`src/rtl/xif_mem_responder_pkg.sv`:
```
// Shared types and exception causes for the rvfpm memory responder.
// Optional build macro: RVFPM_MEM_RANGE_CHECK_EN (consumed by xif_mem_responder).
package pa_rvfpm;

  localparam int unsigned X_ID_WIDTH = 4;
  localparam int unsigned FLEN       = 32;

  localparam logic [5:0] EXC_ILLEGAL     = 6'd2;
  localparam logic [5:0] EXC_LD_MISALIGN = 6'd4;
  localparam logic [5:0] EXC_LD_FAULT    = 6'd5;
  localparam logic [5:0] EXC_ST_MISALIGN = 6'd6;
  localparam logic [5:0] EXC_ST_FAULT    = 6'd7;

  typedef struct packed {
    logic [X_ID_WIDTH-1:0] id;
    logic                  we;
    logic [1:0]            offset;
    logic [2:0]            size;
  } mem_tag_t;

  // Move the addressed bytes down to bit 0 and zero-extend to the access size.
  function automatic logic [FLEN-1:0] align_load(input logic [FLEN-1:0] word,
                                                 input logic [1:0]      offset,
                                                 input logic [2:0]      size);
    logic [FLEN-1:0] shifted;
    shifted = word >> {offset, 3'b000};
    case (size)
      3'd0:    return FLEN'(shifted[7:0]);
      3'd1:    return FLEN'(shifted[15:0]);
      default: return shifted;
    endcase
  endfunction

endpackage

```
`src/rtl/xif_mem_responder_if.sv`:
```
// Request/response and backend RAM signal bundle around the memory responder.
interface xif_mem_responder_if #(
  parameter int unsigned X_ID_WIDTH  = 4,
  parameter int unsigned X_MEM_WIDTH = 32,
  parameter int unsigned ADDR_WIDTH  = 32
);
  logic                     mem_valid;
  logic                     mem_ready;
  logic [X_ID_WIDTH-1:0]    mem_req_id;
  logic [ADDR_WIDTH-1:0]    mem_req_addr;
  logic                     mem_req_we;
  logic [2:0]               mem_req_size;
  logic [X_MEM_WIDTH/8-1:0] mem_req_be;
  logic [X_MEM_WIDTH-1:0]   mem_req_wdata;
  logic                     mem_resp_exc;
  logic [5:0]               mem_resp_exccode;
  logic                     mem_result_valid;
  logic [X_ID_WIDTH-1:0]    mem_result_id;
  logic [X_MEM_WIDTH-1:0]   mem_result_rdata;
  logic                     mem_result_err;
  logic                     ram_req;
  logic                     ram_gnt;
  logic [ADDR_WIDTH-1:0]    ram_addr;
  logic                     ram_we;
  logic [X_MEM_WIDTH/8-1:0] ram_be;
  logic [X_MEM_WIDTH-1:0]   ram_wdata;
  logic                     ram_rvalid;
  logic [X_MEM_WIDTH-1:0]   ram_rdata;
  logic                     ram_err;

  modport slave (
    input  mem_valid, mem_req_id, mem_req_addr, mem_req_we, mem_req_size,
           mem_req_be, mem_req_wdata, ram_gnt, ram_rvalid, ram_rdata, ram_err,
    output mem_ready, mem_resp_exc, mem_resp_exccode, mem_result_valid,
           mem_result_id, mem_result_rdata, mem_result_err, ram_req, ram_addr,
           ram_we, ram_be, ram_wdata
  );

  modport master (
    output mem_valid, mem_req_id, mem_req_addr, mem_req_we, mem_req_size,
           mem_req_be, mem_req_wdata, ram_gnt, ram_rvalid, ram_rdata, ram_err,
    input  mem_ready, mem_resp_exc, mem_resp_exccode, mem_result_valid,
           mem_result_id, mem_result_rdata, mem_result_err, ram_req, ram_addr,
           ram_we, ram_be, ram_wdata
  );
endinterface

```
`src/rtl/xif_mem_responder_chk.sv`:
```
// Runtime checks on tag FIFO usage and the stray-rvalid flag; no synthesizable logic.
module xif_mem_responder_chk (
  input logic ck,
  input logic rst_n,
  input logic push_i,
  input logic pop_i,
  input logic full_i,
  input logic empty_i,
  input logic stray_rvalid_i
);
  logic stray_prev_q;

  // The FIFO is never overrun/underrun and the stray flag never clears outside reset.
  always_ff @(posedge ck or negedge rst_n) begin
    if (!rst_n) begin
      stray_prev_q <= 1'b0;
    end else begin
      stray_prev_q <= stray_rvalid_i;
      assert (!(push_i && full_i));
      assert (!(pop_i && empty_i));
      assert (!(stray_prev_q && !stray_rvalid_i));
    end
  end
endmodule

```
`src/rtl/xif_mem_responder_id_fifo.sv`:
```
// In-order tag FIFO: one entry per backend access still awaiting rvalid.
module xif_mem_id_fifo
  import pa_rvfpm::*;
#(
  parameter int unsigned DEPTH = 2
) (
  input  logic     ck,
  input  logic     rst_n,
  input  logic     push_i,
  input  mem_tag_t data_i,
  input  logic     pop_i,
  output mem_tag_t data_o,
  output logic     full_o,
  output logic     empty_o
);
  localparam int unsigned PTR_W = (DEPTH > 1) ? $clog2(DEPTH) : 1;
  localparam int unsigned CNT_W = $clog2(DEPTH + 1);

  mem_tag_t          mem_q [DEPTH];
  logic [PTR_W-1:0]  wptr_q;
  logic [PTR_W-1:0]  rptr_q;
  logic [CNT_W-1:0]  cnt_q;

  function automatic logic [PTR_W-1:0] ptr_inc(input logic [PTR_W-1:0] p);
    if (p == PTR_W'(DEPTH - 1)) begin
      return {PTR_W{1'b0}};
    end else begin
      return p + PTR_W'(1);
    end
  endfunction

  assign data_o  = mem_q[rptr_q];
  assign full_o  = (cnt_q == CNT_W'(DEPTH));
  assign empty_o = (cnt_q == {CNT_W{1'b0}});

  // Storage, pointers and occupancy.
  always_ff @(posedge ck or negedge rst_n) begin
    if (!rst_n) begin
      for (int i = 0; i < DEPTH; i++) begin
        mem_q[i] <= '0;
      end
      wptr_q <= {PTR_W{1'b0}};
      rptr_q <= {PTR_W{1'b0}};
      cnt_q  <= {CNT_W{1'b0}};
    end else begin
      if (push_i) begin
        mem_q[wptr_q] <= data_i;
        wptr_q        <= ptr_inc(wptr_q);
      end
      if (pop_i) begin
        rptr_q <= ptr_inc(rptr_q);
      end
      case ({push_i, pop_i})
        2'b10:   cnt_q <= cnt_q + CNT_W'(1);
        2'b01:   cnt_q <= cnt_q - CNT_W'(1);
        default: cnt_q <= cnt_q;
      endcase
    end
  end
endmodule

```
`src/rtl/xif_mem_responder.sv`:
```
// CORE-V-XIF memory responder: validates rvfpm load/store requests, forwards them to a
// req/gnt/rvalid RAM port and returns in-order results. Macro RVFPM_MEM_RANGE_CHECK_EN
// enables the [ADDR_LO, ADDR_HI] access-fault check.
module xif_mem_responder
  import pa_rvfpm::*;
#(
  parameter int unsigned           X_ID_WIDTH      = pa_rvfpm::X_ID_WIDTH,
  parameter int unsigned           X_MEM_WIDTH     = pa_rvfpm::FLEN,
  parameter int unsigned           ADDR_WIDTH      = 32,
  parameter int unsigned           MAX_OUTSTANDING = 2,
  parameter logic [ADDR_WIDTH-1:0] ADDR_LO         = 32'h0000_0000,
  parameter logic [ADDR_WIDTH-1:0] ADDR_HI         = 32'h0000_FFFF
) (
  input logic               ck,
  input logic               rst_n,
  xif_mem_responder_if.slave bus
);
  logic     illegal_s;
  logic     misalign_s;
  logic     fault_s;
  logic     exc_s;
  logic [5:0] exccode_s;
  logic     full_s;
  logic     empty_s;
  logic     ram_req_s;
  logic     accept_s;
  logic     pop_s;
  mem_tag_t push_tag_s;
  mem_tag_t head_tag_s;

  logic                   result_valid_q, result_valid_d;
  logic [X_ID_WIDTH-1:0]  result_id_q,    result_id_d;
  logic [X_MEM_WIDTH-1:0] result_rdata_q, result_rdata_d;
  logic                   result_err_q,   result_err_d;
  logic                   stray_rvalid_q, stray_rvalid_d;

`ifdef RVFPM_MEM_RANGE_CHECK_EN
  logic [ADDR_WIDTH-1:0] rel_addr_s;
  logic [ADDR_WIDTH:0]   last_byte_s;
  // Wrapping subtraction folds the low and high bound into one unsigned compare.
  assign rel_addr_s  = bus.mem_req_addr - ADDR_LO;
  assign last_byte_s = {1'b0, bus.mem_req_addr}
                     + ((ADDR_WIDTH+1)'(1) << bus.mem_req_size) - (ADDR_WIDTH+1)'(1);
  assign fault_s     = (rel_addr_s > (ADDR_HI - ADDR_LO)) || (last_byte_s > {1'b0, ADDR_HI});
`else
  logic unused_range_s;
  assign unused_range_s = ^{ADDR_LO, ADDR_HI};
  assign fault_s        = 1'b0;
`endif

  // Request classification and exception cause, illegal > misaligned > fault.
  always_comb begin
    illegal_s = (bus.mem_req_size > 3'd2);
    case (bus.mem_req_size)
      3'd1:    misalign_s = bus.mem_req_addr[0];
      3'd2:    misalign_s = |bus.mem_req_addr[1:0];
      default: misalign_s = 1'b0;
    endcase
    exc_s = illegal_s || misalign_s || fault_s;
    if (illegal_s) begin
      exccode_s = EXC_ILLEGAL;
    end else if (misalign_s) begin
      exccode_s = bus.mem_req_we ? EXC_ST_MISALIGN : EXC_LD_MISALIGN;
    end else if (fault_s) begin
      exccode_s = bus.mem_req_we ? EXC_ST_FAULT : EXC_LD_FAULT;
    end else begin
      exccode_s = 6'd0;
    end
  end

  assign ram_req_s = bus.mem_valid && !exc_s && !full_s;
  assign accept_s  = ram_req_s && bus.ram_gnt;
  assign pop_s     = bus.ram_rvalid && !empty_s;

  assign bus.mem_ready        = exc_s ? bus.mem_valid : accept_s;
  assign bus.mem_resp_exc     = bus.mem_valid && exc_s;
  assign bus.mem_resp_exccode = bus.mem_resp_exc ? exccode_s : 6'd0;
  assign bus.ram_req          = ram_req_s;
  assign bus.ram_addr         = ram_req_s ? {bus.mem_req_addr[ADDR_WIDTH-1:2], 2'b00}
                                          : {ADDR_WIDTH{1'b0}};
  assign bus.ram_we           = ram_req_s && bus.mem_req_we;
  assign bus.ram_be           = ram_req_s ? bus.mem_req_be : {(X_MEM_WIDTH/8){1'b0}};
  assign bus.ram_wdata        = ram_req_s ? bus.mem_req_wdata : {X_MEM_WIDTH{1'b0}};

  assign push_tag_s.id     = bus.mem_req_id;
  assign push_tag_s.we     = bus.mem_req_we;
  assign push_tag_s.offset = bus.mem_req_addr[1:0];
  assign push_tag_s.size   = bus.mem_req_size;

  xif_mem_id_fifo #(
    .DEPTH (MAX_OUTSTANDING)
  ) u_fifo (
    .ck      (ck),
    .rst_n   (rst_n),
    .push_i  (accept_s),
    .data_i  (push_tag_s),
    .pop_i   (pop_s),
    .data_o  (head_tag_s),
    .full_o  (full_s),
    .empty_o (empty_s)
  );

  // Next-state of the result pulse and the sticky stray-rvalid flag.
  always_comb begin
    result_valid_d = pop_s;
    stray_rvalid_d = stray_rvalid_q || (bus.ram_rvalid && empty_s);
    if (pop_s) begin
      result_id_d    = head_tag_s.id;
      result_err_d   = bus.ram_err;
      result_rdata_d = head_tag_s.we ? {X_MEM_WIDTH{1'b0}}
                                     : align_load(bus.ram_rdata, head_tag_s.offset,
                                                  head_tag_s.size);
    end else begin
      result_id_d    = {X_ID_WIDTH{1'b0}};
      result_err_d   = 1'b0;
      result_rdata_d = {X_MEM_WIDTH{1'b0}};
    end
  end

  // Result registers.
  always_ff @(posedge ck or negedge rst_n) begin
    if (!rst_n) begin
      result_valid_q <= 1'b0;
      result_id_q    <= {X_ID_WIDTH{1'b0}};
      result_rdata_q <= {X_MEM_WIDTH{1'b0}};
      result_err_q   <= 1'b0;
      stray_rvalid_q <= 1'b0;
    end else begin
      result_valid_q <= result_valid_d;
      result_id_q    <= result_id_d;
      result_rdata_q <= result_rdata_d;
      result_err_q   <= result_err_d;
      stray_rvalid_q <= stray_rvalid_d;
    end
  end

  assign bus.mem_result_valid = result_valid_q;
  assign bus.mem_result_id    = result_id_q;
  assign bus.mem_result_rdata = result_rdata_q;
  assign bus.mem_result_err   = result_err_q;

  xif_mem_responder_chk u_chk (
    .ck             (ck),
    .rst_n          (rst_n),
    .push_i         (accept_s),
    .pop_i          (pop_s),
    .full_i         (full_s),
    .empty_i        (empty_s),
    .stray_rvalid_i (stray_rvalid_q)
  );
endmodule

```
`src/flat_wrapper.sv`:
```
// flat-port wrapper written by rule: the top's interface ports become plain ports
module xif_mem_responder_flat import pa_rvfpm::*;
#(
  parameter int unsigned           X_ID_WIDTH      = pa_rvfpm::X_ID_WIDTH,
  parameter int unsigned           X_MEM_WIDTH     = pa_rvfpm::FLEN,
  parameter int unsigned           ADDR_WIDTH      = 32,
  parameter int unsigned           MAX_OUTSTANDING = 2,
  parameter logic [ADDR_WIDTH-1:0] ADDR_LO         = 32'h0000_0000,
  parameter logic [ADDR_WIDTH-1:0] ADDR_HI         = 32'h0000_FFFF
)
  (ck, rst_n, bus_mem_valid, bus_mem_req_id, bus_mem_req_addr, bus_mem_req_we, bus_mem_req_size, bus_mem_req_be, bus_mem_req_wdata, bus_ram_gnt, bus_ram_rvalid, bus_ram_rdata, bus_ram_err, bus_mem_ready, bus_mem_resp_exc, bus_mem_resp_exccode, bus_mem_result_valid, bus_mem_result_id, bus_mem_result_rdata, bus_mem_result_err, bus_ram_req, bus_ram_addr, bus_ram_we, bus_ram_be, bus_ram_wdata);
  xif_mem_responder_if #(.X_ID_WIDTH(X_ID_WIDTH), .X_MEM_WIDTH(X_MEM_WIDTH), .ADDR_WIDTH(ADDR_WIDTH)) bus_i ();
  input logic ck;
  input logic rst_n;
  input wire logic [$bits(bus_i.mem_valid)-1:0] bus_mem_valid;
  input wire logic [$bits(bus_i.mem_req_id)-1:0] bus_mem_req_id;
  input wire logic [$bits(bus_i.mem_req_addr)-1:0] bus_mem_req_addr;
  input wire logic [$bits(bus_i.mem_req_we)-1:0] bus_mem_req_we;
  input wire logic [$bits(bus_i.mem_req_size)-1:0] bus_mem_req_size;
  input wire logic [$bits(bus_i.mem_req_be)-1:0] bus_mem_req_be;
  input wire logic [$bits(bus_i.mem_req_wdata)-1:0] bus_mem_req_wdata;
  input wire logic [$bits(bus_i.ram_gnt)-1:0] bus_ram_gnt;
  input wire logic [$bits(bus_i.ram_rvalid)-1:0] bus_ram_rvalid;
  input wire logic [$bits(bus_i.ram_rdata)-1:0] bus_ram_rdata;
  input wire logic [$bits(bus_i.ram_err)-1:0] bus_ram_err;
  output wire logic [$bits(bus_i.mem_ready)-1:0] bus_mem_ready;
  output wire logic [$bits(bus_i.mem_resp_exc)-1:0] bus_mem_resp_exc;
  output wire logic [$bits(bus_i.mem_resp_exccode)-1:0] bus_mem_resp_exccode;
  output wire logic [$bits(bus_i.mem_result_valid)-1:0] bus_mem_result_valid;
  output wire logic [$bits(bus_i.mem_result_id)-1:0] bus_mem_result_id;
  output wire logic [$bits(bus_i.mem_result_rdata)-1:0] bus_mem_result_rdata;
  output wire logic [$bits(bus_i.mem_result_err)-1:0] bus_mem_result_err;
  output wire logic [$bits(bus_i.ram_req)-1:0] bus_ram_req;
  output wire logic [$bits(bus_i.ram_addr)-1:0] bus_ram_addr;
  output wire logic [$bits(bus_i.ram_we)-1:0] bus_ram_we;
  output wire logic [$bits(bus_i.ram_be)-1:0] bus_ram_be;
  output wire logic [$bits(bus_i.ram_wdata)-1:0] bus_ram_wdata;
  assign bus_i.mem_valid = bus_mem_valid;
  assign bus_i.mem_req_id = bus_mem_req_id;
  assign bus_i.mem_req_addr = bus_mem_req_addr;
  assign bus_i.mem_req_we = bus_mem_req_we;
  assign bus_i.mem_req_size = bus_mem_req_size;
  assign bus_i.mem_req_be = bus_mem_req_be;
  assign bus_i.mem_req_wdata = bus_mem_req_wdata;
  assign bus_i.ram_gnt = bus_ram_gnt;
  assign bus_i.ram_rvalid = bus_ram_rvalid;
  assign bus_i.ram_rdata = bus_ram_rdata;
  assign bus_i.ram_err = bus_ram_err;
  assign bus_mem_ready = bus_i.mem_ready;
  assign bus_mem_resp_exc = bus_i.mem_resp_exc;
  assign bus_mem_resp_exccode = bus_i.mem_resp_exccode;
  assign bus_mem_result_valid = bus_i.mem_result_valid;
  assign bus_mem_result_id = bus_i.mem_result_id;
  assign bus_mem_result_rdata = bus_i.mem_result_rdata;
  assign bus_mem_result_err = bus_i.mem_result_err;
  assign bus_ram_req = bus_i.ram_req;
  assign bus_ram_addr = bus_i.ram_addr;
  assign bus_ram_we = bus_i.ram_we;
  assign bus_ram_be = bus_i.ram_be;
  assign bus_ram_wdata = bus_i.ram_wdata;
  xif_mem_responder #(.X_ID_WIDTH(X_ID_WIDTH), .X_MEM_WIDTH(X_MEM_WIDTH), .ADDR_WIDTH(ADDR_WIDTH), .MAX_OUTSTANDING(MAX_OUTSTANDING), .ADDR_LO(ADDR_LO), .ADDR_HI(ADDR_HI)) u_core (.ck(ck), .rst_n(rst_n), .bus(bus_i));
endmodule
```
`config.mk`:
```
export PLATFORM = asap7
export DESIGN_NAME = xif_mem_responder_flat
export DESIGN_NICKNAME = d
export VERILOG_FILES = /design/src/rtl/xif_mem_responder_pkg.sv /design/src/rtl/xif_mem_responder_if.sv /design/src/rtl/xif_mem_responder_chk.sv /design/src/rtl/xif_mem_responder_id_fifo.sv /design/src/rtl/xif_mem_responder.sv /design/src/flat_wrapper.sv
export SDC_FILE = /design/constraint.sdc
export NUM_CORES = 1
export LEC_CHECK = 0
export ABC_AREA = 1
export BUFFER_PORTS_ARGS = -buffer_cell BUFx2_ASAP7_75t_R
export CORE_MARGIN = 1
export CORE_UTILIZATION = 49
export CORNER = WC
export DETAILED_ROUTE_END_ITERATION = 8
export PLACE_DENSITY = 0.91
export SYNTH_ARGS = -nofsm -noshare
export SYNTH_HDL_FRONTEND = slang
export SYNTH_HIERARCHICAL = 1
export SYNTH_MINIMUM_KEEP_SIZE = 0
export SYNTH_SLANG_ARGS = --single-unit
```
`constraint.sdc`:
```
# times in ps, capacitances in fF
create_clock -name ck -period 520 [get_ports ck]
set_clock_uncertainty 5 [all_clocks]
set_input_delay 104 -clock ck [delete_from_list [all_inputs] [get_ports ck]]
set_output_delay 104 -clock ck [all_outputs]
set_load 10 [all_outputs]
```
# Yosys cells after proc, flatten, opt, wreduce, memory -nomap -nowiden
# Cells that the tools add are included.
# Widths: inputs -> output; s select.
[word_totals]
register_bits = 62
in_bits = 114
output_inout_bits = 116
wordCells = 70
[op_classes]
add_sub_neg = 4
magnitude_cmp = 4
eq_ne = 6
shift = 1
n_mux = 23
bitwise = 2
reduce_logical = 15
[ops]
columns = ["operator", "n"]
rows = [
  ["$mux 32", 4],
  ["$pmux 32 s2", 1],
  ["$mux 10", 4],
  ["$shr 32x5->32", 1],
  ["$bwmux 20", 1],
  ["$mux 6", 3],
  ["$demux 10 s1", 1],
  ["$mux 4", 2],
  ["$logic_and 1x1->1", 7],
  ["$eq 3x1->1 const B", 2],
  ["$eq 2x2->1 const B", 2],
  ["$ge 2x2->1 const B", 2],
  ["$mux 1", 4],
  ["$not 1->2", 2],
  ["$pmux 2 s2", 1],
  ["$eq 3x2->1 const B", 1],
  ["$gt 3x2->1 const B", 1],
  ["$logic_not 1->1", 3],
  ["$logic_not 3->1", 1],
  ["$add 1x1->1 const B", 2],
  ["$add 2x1->2 const B", 1],
  ["$eq 2x1->1 const B", 1],
  ["$logic_not 2->1", 1],
  ["$lt 2x1->1 const B", 1],
  ["other kinds (6)", 6],
]

# Logic depth before layout (Yosys ltp)
# Gate-level depths: netlist of run 1.
[logic_depth]
ltp_word = 9
ltp_mapped = 10
ltp_nobuf = 9

# Hierarchy
# The synthesis of run 1 kept the hierarchy.
[modules_own_cells]
columns = ["module", "n_inst", "cells_per_inst", "area_each_um2", "seq_area_each_um2"]
rows = [
  ["xif_mem_responder", 1, 338, 43.215, 14.405],
  ["xif_mem_id_fifo", 1, 121, 18.079, 9.098],
]

# Worst setup path after synthesis of run 1
# No wires, ideal clock.
[synth_path]
path_kind = "reg-to-reg"
start = "register u_core.u_fifo.cnt_q[0]"
end = "register u_core/u_fifo/mem_q[0] in the netlist's numbering"
setup_time_ps = 34.0
t_arrival_ps = 439.0
required_ps = 481.0
slack_ps = 42.0
path_stages_with_launch = 11
n_path_buf = 2
period_less_slack_ps = 478.0
path_cell_list = "DFFASRHQNx1 > INVx1 > NOR2x1 > AOI21x1 > BUFx6f > NAND2x2 > NOR2x1 > NAND2x2 > BUFx12f > NAND2x1 > OA21x2"
[synth_between]
elab_chain_cells = 4
[synth_lines]
columns = ["item", "line", "text"]
rows = [
  ["from (decl)", "xif_mem_responder_id_fifo.sv:22", "logic [CNT_W-1:0] cnt_q;"],
  ["from (signal assigned)", "xif_mem_responder_id_fifo.sv:44", "cnt_q <= {CNT_W{1'b0}};"],
  ["from (signal assigned)", "xif_mem_responder_id_fifo.sv:54", "2'b10: cnt_q <= cnt_q + CNT_W'(1);"],
  ["from (signal assigned)", "xif_mem_responder_id_fifo.sv:55", "2'b01: cnt_q <= cnt_q - CNT_W'(1);"],
  ["$eq 2x2->1", "xif_mem_responder_id_fifo.sv:33", "assign full_o = (cnt_q == CNT_W'(DEPTH));"],
  ["named net u_core.full_s", "xif_mem_responder.sv:23", "logic full_s;"],
  ["$logic_not 1->1", "xif_mem_responder.sv:71", "assign ram_req_s = bus.mem_valid && !exc_s && !full_s;"],
  ["$logic_and 1x1->1", "xif_mem_responder.sv:71", ""],
  ["$logic_and 1x1->1", "xif_mem_responder.sv:72", "assign accept_s = ram_req_s && bus.ram_gnt;"],
  ["named net u_core.accept_s", "xif_mem_responder.sv:26", "logic accept_s;"],
  ["to (signal, indexed assignment)", "xif_mem_responder_id_fifo.sv:47", "mem_q[wptr_q] <= data_i;"],
  ["to (decl)", "xif_mem_responder_id_fifo.sv:19", "mem_tag_t mem_q [DEPTH];"],
]
# The timed path passes the listed nets, and every way through them passes these cells.
# A chain may end at the register's enable or synchronous reset.

# Worst setup path in the final report of run 1
[layout_path]
start = "register u_core.u_fifo.cnt_q[0]"
end = "output port bus_ram_addr[3]"
[layout_between]
elab_chain_cells = 4
[layout_lines]
columns = ["item", "line", "text"]
rows = [
  ["$eq 2x2->1", "xif_mem_responder_id_fifo.sv:33", ""],
  ["named net u_core.full_s", "xif_mem_responder.sv:23", ""],
  ["$logic_not 1->1", "xif_mem_responder.sv:71", ""],
  ["$logic_and 1x1->1", "xif_mem_responder.sv:71", ""],
  ["$mux 32", "xif_mem_responder.sv:79", "assign bus.ram_addr = ram_req_s ? {bus.mem_req_addr[ADDR_WIDTH-1:2], 2'b00}"],
  ["to (decl)", "flat_wrapper.sv:34", "output wire logic [$bits(bus_i.ram_addr)-1:0] bus_ram_addr;"],
]
# The timed path passes the listed nets, and every way through them passes these cells.

==> metrics.txt, run 1 <==
status=finished with violations; failing checks=negative setup slack; Multi-input gate area=31.0 µm²; Leak=1470 nW; final wirelength=2.19 mm; sequential area share after synthesis=38.3%; Setup CP Type=reg2out; GPL Wtd Cong=0.659; Tmin final=561 ps; Post-Synthesis Cells=459; CTS tree=done; Worst EP required=411 ps; Tot GR Track Use=13.4%; post-route setup TNS=-2198 ps; delay-heaviest family, CP=buffers and inverters; Hold Path Class=in2reg; net count reported at finish=869; Detail Placement HPWL=1.27 mm; vias in the first global route=5350; PortBufs=223; Crit-path slowest cell=DFFASRHQNx1; critical-path cell list=INVx1 -> NOR2x1 -> AOI21x1 -> BUFx6f -> BUFx12f -> AND3x1 -> BUFx6f; FF/Latch Area=23.5 µm²; Critical Path Sink Type=output pin; Crit path top cell by count=BUFx6f; PnR worst setup slack=-41.4 ps; first-pass GRT wire length=2.88 mm; total CTS buffers=9; Clk Latency, worst-skew pair=92 ps; total gr overflow=0; Avg Cell Area, Syn=0.134 µm²; H-tree Lvls=3; DRT antenna net count=0; Die Ht=13.2 µm; share of cells above drive strength 1=46.4%; CP Max Fanout=12; clk buf depth=2; routed len/inst=2.60 µm; CP Launch Point=u_core/u_fifo/cnt_q[0]; DR DRC count=0; Period Utilization, post-route=108%; final max-slew violation count=0; via count=5587; commonest non-fill, non-tap cell in the layout=BUFx2; placed cell areas=81.5 µm²; commonest cells after routing, fill and taps aside=BUFx2, INVx1, DFFASRHQNx1, TIEHIx1, NAND2x1; Initial Util=49.8%; worst vdd ir=6.44 mV; final setup vio count=71; Die X-Extent=13.2 µm; WL M3=1.11 mm; HP Start=bus_ram_err; Synth Warn #=34; final hold vios=0; Root Driver=BUFx4; clk sinks=62; clock slew at reported path FFs=36 ps; max-cap violation count=0; DRT Pass-1 Iters=4; unrepaired setup endpoints after global routing=true; reg2reg start=u_core/u_fifo/cnt_q[0]; post-synthesis register bit count=62; worst slew pin tran=199 ps; core box area=123 µm²; Slew Limit Headroom=38.0%; P per Cell Area=8360 nW/µm²; Max Clock Freq=1.78 GHz; initial detailed-routing violation count=119; FILL cells=477; Hold Buf Count CTS=0; r2r setup slk=-2 ps; DR WL M4=302 µm; Final Cell Area=94.0 µm²; largest net degree at the start of global routing=44; Worst Path Buf+Inv=4; Mapped Area=61.3 µm²; diodes inserted=0; Startpoint Class=flop; Max stage delay on crit path=100 ps; # IOs=230; row count=41; WL M2=567 µm; vias per cell=6.64; die area=174 µm²; area delta synth->final=53.4%; Yosys cell types=30; crit path DAT=452 ps
## routing by layer
layer | up-vias | track usage [%] | share of wire [%]
M7 | - | 0 | 0.55
M6 | 4 | 0.0356 | 0.046
M5 | 8 | 9.02 | 8.6
M4 | 172 | 8.66 | 14
M3 | 599 | 27.4 | 51
M2 | 2843 | 21.3 | 26
M1 | 1961 | - | -
## report_power, final
part	switching [mW]	total (mW)	internal, mW
sequential	0.0251	0.180	0.155
combinational	0.318	0.516	0.197
clock	0.0406	0.0890	0.0483
## cell usage after synthesis
| cell | count | area share, % |
|---|---|---|
| AND2x2 | 4 | 0.57 |
| AND3x1 | 53 | 7.6 |
| AND3x4 | 30 | 10 |
| AO21x1 | 27 | 3.9 |
| AO21x2 | 9 | 1.5 |
| AOI21x1 | 12 | 2.3 |
| BUFx12f | 4 | 1.7 |
| BUFx2 | 16 | 1.9 |
| BUFx3 | 8 | 1.1 |
| BUFx4f | 2 | 0.38 |
| BUFx6f | 4 | 0.95 |
| BUFx8 | 1 | 0.29 |
| DFFASRHQNx1 | 62 | 38 |
| INVx1 | 75 | 5.4 |
| INVx2 | 3 | 0.29 |
| NAND2x1 | 56 | 8.0 |
| NAND2x2 | 2 | 0.48 |
| NAND3x2 | 1 | 0.48 |
| NOR2x1 | 38 | 5.4 |
| NOR2x2 | 1 | 0.24 |
| OA211x2 | 8 | 1.5 |
| OA21x2 | 10 | 1.7 |
| OAI21x1 | 12 | 2.3 |
| OR2x2 | 2 | 0.29 |
| OR3x1 | 8 | 1.1 |
| TIEHIx1 | 2 | 0.14 |
| TIELOx1 | 1 | 0.071 |
| XNOR2x2 | 4 | 1.0 |
| XOR2x1 | 3 | 0.86 |
| XOR2x2 | 1 | 0.26 |
## final timing paths
kind / end / cells past startpoint
worst max-delay path: bus_ram_addr[3] / 7
worst min-delay path: u_core/bus.mem_result_err / 2
worst max register to register: u_core/u_fifo/mem_q[18] / 9
worst min register to register: u_core/u_fifo/mem_q[17] / 2
max in group asynchronous: u_core/u_fifo/mem_q[9] / 2
min in group asynchronous: u_core/bus.mem_result_rdata[27] / 1
## layout make-up
class | count | area share [%]
tie cells | 68 | 3.16
multi-input cells | 281 | 33.0
flip-flops and latches | 62 | 25.0
well taps | 82 | 2.54
repair buffers | 255 | 30.6
inverters | 78 | 3.68
clock inverters | 2 | 0.155
clock buffers | 14 | 1.83
## per-stage QoR
stage / power, mW / hold slack [ps] / instances / util (%) / worst slack [ps]
2_1_floorplan: 0.577 / 70.8 / 524 / - / 42.0
3_3_place_gp: 0.640 / 98.7 / 821 / 66.2 / 17.0
3_5_place_dp: 0.648 / 100 / 821 / 66.2 / 1.14
4_1_cts: 0.756 / 29.5 / 840 / 73.5 / -15.3
5_1_grt: 0.807 / 25.5 / 842 / 76.3 / -49.2
6_report: 0.785 / 30.9 / 842 / 76.3 / -41.4
## worst reg2reg max path, stage by stage, from the launching register on
cell	delay [ps]
DFFASRHQNx1	94
INVx1	25
NOR2x1	25
AOI21x1	27
BUFx3	49
NAND2x2	35
NOR2x1	50
BUFx2	59
NAND2x1	64
AO21x2	59
## what timing repair did
item                                    4_1_cts  5_1_grt
resized for setup                           218       35
setup buffers                                 2        1
pin swaps                                     1        1
gates cloned                                  1        1
endpoints found under the setup margin       65       69
## sequential cells by signal, summed over array words and instances, names as in the netlist
signal                       cells
u_core/bus.mem_result_rdata     32
u_core/u_fifo/mem_q             20
u_core/bus.mem_result_id         4
u_core/u_fifo/cnt_q              2
u_core/bus.mem_result_err        1
u_core/bus.mem_result_valid      1
u_core/u_fifo/rptr_q             1
u_core/u_fifo/wptr_q             1
## cell families after synthesis
group | synth area share [%]
compound gates | 13.1
simple gates | 34.2
flops | 38.3
buf+inv | 12.0
xor+xnor | 2.16
other cells | 0.214
Power figures use the tool's default switching activity.
==> run 2: changes to the inputs <==
--- a/config.mk
+++ b/config.mk
@@ -7,11 +7,13 @@
 export LEC_CHECK = 0
 export ABC_AREA = 1
 export BUFFER_PORTS_ARGS = -buffer_cell BUFx2_ASAP7_75t_R
+export CELL_PAD_IN_SITES_DETAIL_PLACEMENT = 0
+export CELL_PAD_IN_SITES_GLOBAL_PLACEMENT = 1
 export CORE_MARGIN = 1
-export CORE_UTILIZATION = 49
+export CORE_UTILIZATION = 36
 export CORNER = WC
 export DETAILED_ROUTE_END_ITERATION = 8
-export PLACE_DENSITY = 0.91
+export PLACE_DENSITY = 0.83
 export SYNTH_ARGS = -nofsm -noshare
 export SYNTH_HDL_FRONTEND = slang
 export SYNTH_HIERARCHICAL = 1
==> run 2 against run 1 <==
Against the previous run: the run still ends with negative setup slack unresolved; critical path depth is the same; worst hold slack gained 3.1 ps; core utilization shrank 22 points; wire length shrank 21%; sequential power shrank 2%; count of clock-buffer cells in the layout shrank 1; setup slack gained 16 ps; register-to-register slack gained 33 ps; first-iteration DRC count shrank 25%; final area shrank 1.7%; largest cell class unchanged.
==> metrics.txt, run 2 (synthesis results as in run 1) <==
status=finished with violations; failing checks=negative setup slack; P per Cell Area=8240 nW/µm² (-1.4%); Leak=1400 nW (-4.4%); total gr overflow=0 (unchanged); max-cap violation count=0 (unchanged); post-layout util=54.8% (-22 points); commonest cells after routing, fill and taps aside=BUFx2, INVx1, DFFASRHQNx1, TIEHIx1, NAND2x1; Die Ht=15.0 µm (+14%); max layer used=M5; Critical Path Sink Type=output pin; via count=5021 (-10%); DRT Pass-1 Iters=4 (unchanged); Initial Util=36.3% (-13 points); final max-slew violation count=0 (unchanged); combinational fraction of design power=66.0% (+0.2 points); # IOs=230 (unchanged); clk buf depth=2 (unchanged); first-pass GRT wire length=2.54 mm (-12%); Startpoint Class=flop; Detail Placement HPWL=1.26 mm (-1.4%); area delta synth->final=50.8%; initial detailed-routing violation count=89 (-25%); Worst EP required=411 ps (about the same); CTS tree=done; net count reported at finish=864 (-0.58%); diodes inserted=0 (unchanged); worst slew pin tran=277 ps (+78.6 ps); clk sinks=62 (unchanged); critical-path cell list=INVx1 -> NOR2x1 -> AOI21x1 -> BUFx6f -> BUFx4f -> AND3x4 -> BUFx12f; final setup vio count=67 (-5.6%); WL M2=553 µm (-2.5%); clock slew at reported path FFs=29 ps (-7 ps); Tmin final=545 ps (-16.5 ps); PortBufs=223 (unchanged); max reg flops=32 (unchanged); largest net degree at the start of global routing=58 (+32%); FILL cells=816 (+71%); die area=226 µm² (+30%); DRT antenna net count=0 (unchanged); core box area=169 µm² (+37%); DR WL M4=287 µm (-5.0%); DR DRC count=0 (unchanged); Tot GR Track Use=8.84% (-4.6 points); Multi-input gate area=30.6 µm² (-1.3%); Setup CP Type=reg2out; share of cells above drive strength 1=45.6% (-0.84 points); Period Utilization, post-route=105% (-3.2 points); WL M3=805 µm (-28%); vias in the first global route=4939 (-7.7%); Flop pwr share=23.1% (+0.2 points); Slew Limit Headroom=13.4% (-25 points); Root Driver=BUFx4; Max Clock Freq=1.84 GHz (+3.0%); Crit-path slowest cell=DFFASRHQNx1; Die X-Extent=15.0 µm (+14%); vias per cell=5.92 (-11%); clock power share=10.9% (-0.4 points); routed len/inst=2.03 µm (-22%); Hold Path Class=in2reg; unrepaired setup endpoints after global routing=true; crit path DAT=436 ps (-16 ps); FF/Latch Area=23.5 µm² (unchanged); CP Max Fanout=6 (-6); internal power=393 µW (-1.6%); H-tree Lvls=3 (unchanged); switching share of power=48.2% (-0.75 points); Hold Buf Count CTS=0 (unchanged); Max stage delay on crit path=96 ps (-4 ps); worst vdd ir=2.55 mV (-60%); commonest non-fill, non-tap cell in the layout=BUFx2; Net Sw Power=367 µW (-4.5%); Clk Latency, worst-skew pair=88 ps (-5 ps); GPL Wtd Cong=0.624 (-5.4%); row count=48 (+17%); PnR worst setup slack=-25.0 ps (+16.5 ps); final hold vios=0 (unchanged); final wirelength=1.72 mm (-21%); total CTS buffers=9 (unchanged); PnR Total Power=761 µW (-3.1%)
-- run 2: path summary, 6_finish.rpt --
path                       cells after the start  slack [ps]               startpoint                         endpoint
setup / recovery                               7         -25   u_core/u_fifo/cnt_q[0]                 bus_ram_wdata[7]
setup reg to reg                              10          30   u_core/u_fifo/cnt_q[0]           u_core/u_fifo/mem_q[9]
hold reg to reg                                2         100  u_core/u_fifo/mem_q[17]          u_core/u_fifo/mem_q[17]
max in group asynchronous                      2         334                    rst_n  u_core/bus.mem_result_rdata[12]
hold / removal                                 2          34              bus_ram_err        u_core/bus.mem_result_err
min in group asynchronous                      1          50                    rst_n  u_core/bus.mem_result_rdata[28]
-- run 2: layout make-up --
type	instances	share of cell area, %
Multi-Input combinational cell	281	33.1
Timing Repair Buffer	250	29.7
Sequential cell	62	25.4
Inverter	78	3.75
Tie cell	68	3.22
Tap cell	96	3.03
Clock buffer	13	1.81
-- run 2: power groups by stage --
| stage | clock [mW] | combinational, mW | sequential [mW] |
|---|---|---|---|
| after CTS | 0.0841 | 0.496 | 0.176 |
| after detailed placement | 0 | 0.470 | 0.180 |
| final | 0.0830 | 0.503 | 0.176 |
| after global routing | 0.0873 | 0.522 | 0.178 |
| after floorplan | 0 | 0.402 | 0.175 |
| after global placement | 0 | 0.466 | 0.179 |
-- run 2: critical path, delay by kind of cell (launching register included) --
family | cells | cell delay, ps
buf+inv | 4 | 142
flops | 1 | 96
simple gates | 2 | 70
compound gates | 1 | 37
-- run 2: metrics by stage --
step	instances	TNS, ps	worst slack (ps)	hold slack [ps]	instance area, µm²
after floorplan	524	0	42.0	70.8	64.1
after global placement	830	0	8.62	97.7	81.6
after detailed placement	830	0	7.48	99.7	81.6
after CTS	845	-934	-24.5	31.5	91.0
after global routing	848	-2110	-39.9	29.0	92.4
final	848	-1050	-25.0	33.9	92.4
-- run 2: timing repair --
item | CTS | global route
gates resized for setup | 229 | 17
gates cloned | 1 | 1
setup buffers | 1 | 2
setup endpoints to repair | 69 | 69
pin swaps | 9 | 5
-- run 2: metal layers --
layer  track usage [%]  vias up
M1                   -     1947
M2                16.4     2611
M3                17.1      376
M4                7.26       87
M5                2.86        0
M6                   0        0
M7                   0        -
==> run 3: changes to the inputs <==
--- a/config.mk
+++ b/config.mk
@@ -10,12 +10,10 @@
 export CELL_PAD_IN_SITES_DETAIL_PLACEMENT = 0
 export CELL_PAD_IN_SITES_GLOBAL_PLACEMENT = 1
 export CORE_MARGIN = 1
-export CORE_UTILIZATION = 36
+export CORE_UTILIZATION = 35
 export CORNER = WC
 export DETAILED_ROUTE_END_ITERATION = 8
 export PLACE_DENSITY = 0.83
 export SYNTH_ARGS = -nofsm -noshare
 export SYNTH_HDL_FRONTEND = slang
-export SYNTH_HIERARCHICAL = 1
-export SYNTH_MINIMUM_KEEP_SIZE = 0
 export SYNTH_SLANG_ARGS = --single-unit
==> run 3 against run 2 <==
Against the previous run: the run still ends with negative setup slack unresolved; global-route usage shrank 0.25 points; sequential power hardly changed; worst hold slack got worse by 5.6 ps; wire length down 5.4%; synthesized area is 6.5% lower; via count is 0.46% lower; setup slack improved by 16 ps; critical endpoint is now bus_ram_addr[16]; die area shrank 3.3%.
==> metrics.txt, run 3 <==
Die X-Extent=14.8 µm (-1.7%); clock slew at reported path FFs=31 ps (+2 ps); crit path DAT=420 ps (-16 ps); core box area=162 µm² (-4.1%); Avg Cell Area, Syn=0.131 µm² (-1.6%); row count=47 (-2.1%); GPL Wtd Cong=0.585 (-6.3%); Yosys top cell area share=41.0% (+2.7 points); area delta synth->final=56.1%; Multi-input gate area=28.8 µm² (-5.8%); P per Cell Area=8360 nW/µm² (+1.5%); largest net degree at the start of global routing=43 (-26%); status=finished with violations; final wirelength=1.63 mm (-5.4%); DRT Pass-1 Iters=3 (-1); final setup vio count=63 (-6.0%); commonest non-fill, non-tap cell in the layout=BUFx2; critical-path cell list=INVx2 -> OA21x2 -> BUFx4 -> AND3x1 -> BUFx3; Max Clock Freq=1.89 GHz (+3.0%); failing checks=negative setup slack; Max stage delay on crit path=103 ps (+7 ps); Synth Warn #=1 (-97%); Hold Buf Count CTS=0 (unchanged); Setup CP Type=reg2out; worst vdd ir=3.03 mV (+19%); Period Utilization, post-route=102% (-3.1 points); DRT antenna net count=0 (unchanged); initial detailed-routing violation count=114 (+28%); FF/Latch Area=23.5 µm² (unchanged); Yosys cell types=29 (-3.3%); Startpoint Class=flop; FILL cells=888 (+8.8%); Tmin final=529 ps (-16.0 ps); sequential area share after synthesis=41.0% (+2.7 points); clk buf depth=2 (unchanged); Inst Count DP=803 (-3.3%); post-synthesis register bit count=62 (unchanged); Final Cell Area=89.4 µm² (-3.3%); # IOs=230 (unchanged); CTS tree=done; final hold vios=0 (unchanged); Worst EP required=411 ps (about the same); top cells by area, synth=DFFASRHQNx1, AND3x1, OAI21x1; Detail Placement HPWL=1.24 mm (-0.96%); DR DRC count=0 (unchanged); Post-Synthesis Cells=436 (-5.0%); max reg flops=32 (unchanged); CP Max Fanout=12 (+6); net count reported at finish=849 (-1.7%); most common cell in the netlist=AND3x1; commonest cells after routing, fill and taps aside=BUFx2, DFFASRHQNx1, TIEHIx1; fin cells=833 (-1.8%); final max-slew violation count=0 (unchanged); Placement Setup Slack=9.90 ps (+2.42 ps); routed len/inst=1.95 µm (-3.7%); Crit-path slowest cell=DFFASRHQNx1; Die Ht=14.8 µm (-1.7%); Tot GR Track Use=8.59% (-0.25 points); share of cells above drive strength 1=50.1% (+4.5 points); total CTS buffers=9 (unchanged); vias per cell=6.00 (+1.3%); Mapped Area=57.3 µm² (-6.5%); ys async rst share=100% (unchanged); vias in the first global route=4919 (-0.40%); worst slew pin tran=202 ps (-75.5 ps); Slew Limit Headroom=37.0% (+24 points); total gr overflow=0 (unchanged); PnR worst setup slack=-8.92 ps (+16.0 ps); clk sinks=62 (unchanged); Initial Util=35.4% (-0.91 points); die area=219 µm² (-3.3%); unrepaired setup endpoints after global routing=true; first-pass GRT wire length=2.37 mm (-6.6%); Hold Path Class=in2async; diodes inserted=0 (unchanged); max-cap violation count=0 (unchanged); Critical Path Sink Type=output pin; Synth area leader=DFFASRHQNx1; via count=4998 (-0.46%); placed cell areas=78.3 µm² (-4.1%); Clk Latency, worst-skew pair=88 ps (about the same); PortBufs=223 (unchanged); H-tree Lvls=3 (unchanged); commonest cells in the netlist=AND3x1, DFFASRHQNx1, INVx1, NAND2x1, OAI21x1; Leak=1290 nW (-8.1%); Root Driver=BUFx4; dominant synthesized flop cell=DFFASRHQNx1
==> run 3: worst max-delay path, delay by kind of cell, from the launching register on <==
kind	cells	cell delay [ps]
buffers and inverters	3	131
and+or+nand+nor	1	42
DFF	1	103
AOI/OAI and AO/OA	1	54
==> run 3: repair_timing <==
action | in CTS | in global routing
endpoints found under the setup margin | 69 | 68
gates resized for setup | 137 | 92
endpoints found under the hold margin | 0 | 0
cloned | 0 | 6
setup buffers | 2 | 7
pin swaps | 0 | 27
==> run 3: cell families (layout without fill, tap and decap cells) <==
logic type | after synthesis | after routing | share of synthesized area [%]
compound gates | 95 | 95 | 18.3
xor+xnor | 5 | 5 | 1.40
buf+inv | 104 | 341 | 11.5
flops | 62 | 62 | 41.0
other cells | 2 | 68 | 0.153
simple gates | 168 | 168 | 27.6
==> run 3: final timing paths <==
path                                                    to  slack, ps                    from  depth (start not counted)
max                                       bus_ram_addr[16]         -9  u_core.u_fifo.cnt_q[0]                          5
max in group asynchronous           u_core.u_fifo.mem_q[3]        335                   rst_n                          2
max reg2reg                 u_core.bus.mem_result_rdata[8]         19  u_core.u_fifo.cnt_q[1]                          8
min reg2reg                         u_core.u_fifo.mem_q[1]         77  u_core.u_fifo.mem_q[1]                          1
min in group ck                  u_core.bus.mem_result_err         36             bus_ram_err                          2
min                        u_core.bus.mem_result_rdata[28]         28                   rst_n                          1
==> run 3: cell type report <==
class                           instances  area share (%)
Multi-Input combinational cell        268            32.2
Tie cell                               68            3.33
Tap cell                               94            3.07
Clock buffer                           13            1.76
Clock inverter                          2           0.179
Sequential cell                        62            26.3
Timing Repair Buffer                  261            29.8
Inverter                               65            3.34
==> run 3: metal layers <==
layer  global-route usage, %  vias to the layer above  wire length (µm)
M7                         0                        -                 0
M6                         0                        0                 0
M5                      6.13                        0               182
M4                      2.60                      214               123
M3                      16.2                      328               767
M2                      17.5                     2543               552
M1                         -                     1913                 -
==> run 3: metrics by stage <==
step / setup TNS (ps) / hold slack [ps] / power, mW / util, %
floorplan: -184 / 70.8 / 0.560 / -
global placement: 0 / 76.4 / 0.621 / 48.4
detailed placement: 0 / 77.0 / 0.626 / 48.4
CTS: -38.0 / 28.3 / 0.719 / 51.5
global route: -1160 / 26.1 / 0.775 / 55.3
finish: -354 / 28.4 / 0.747 / 55.3
==> run 3: report_power, final <==
part | switching [mW] | internal [mW] | total, mW
clock network | 0.0379 | 0.0447 | 0.0826
registers | 0.0265 | 0.153 | 0.179
logic | 0.300 | 0.185 | 0.485
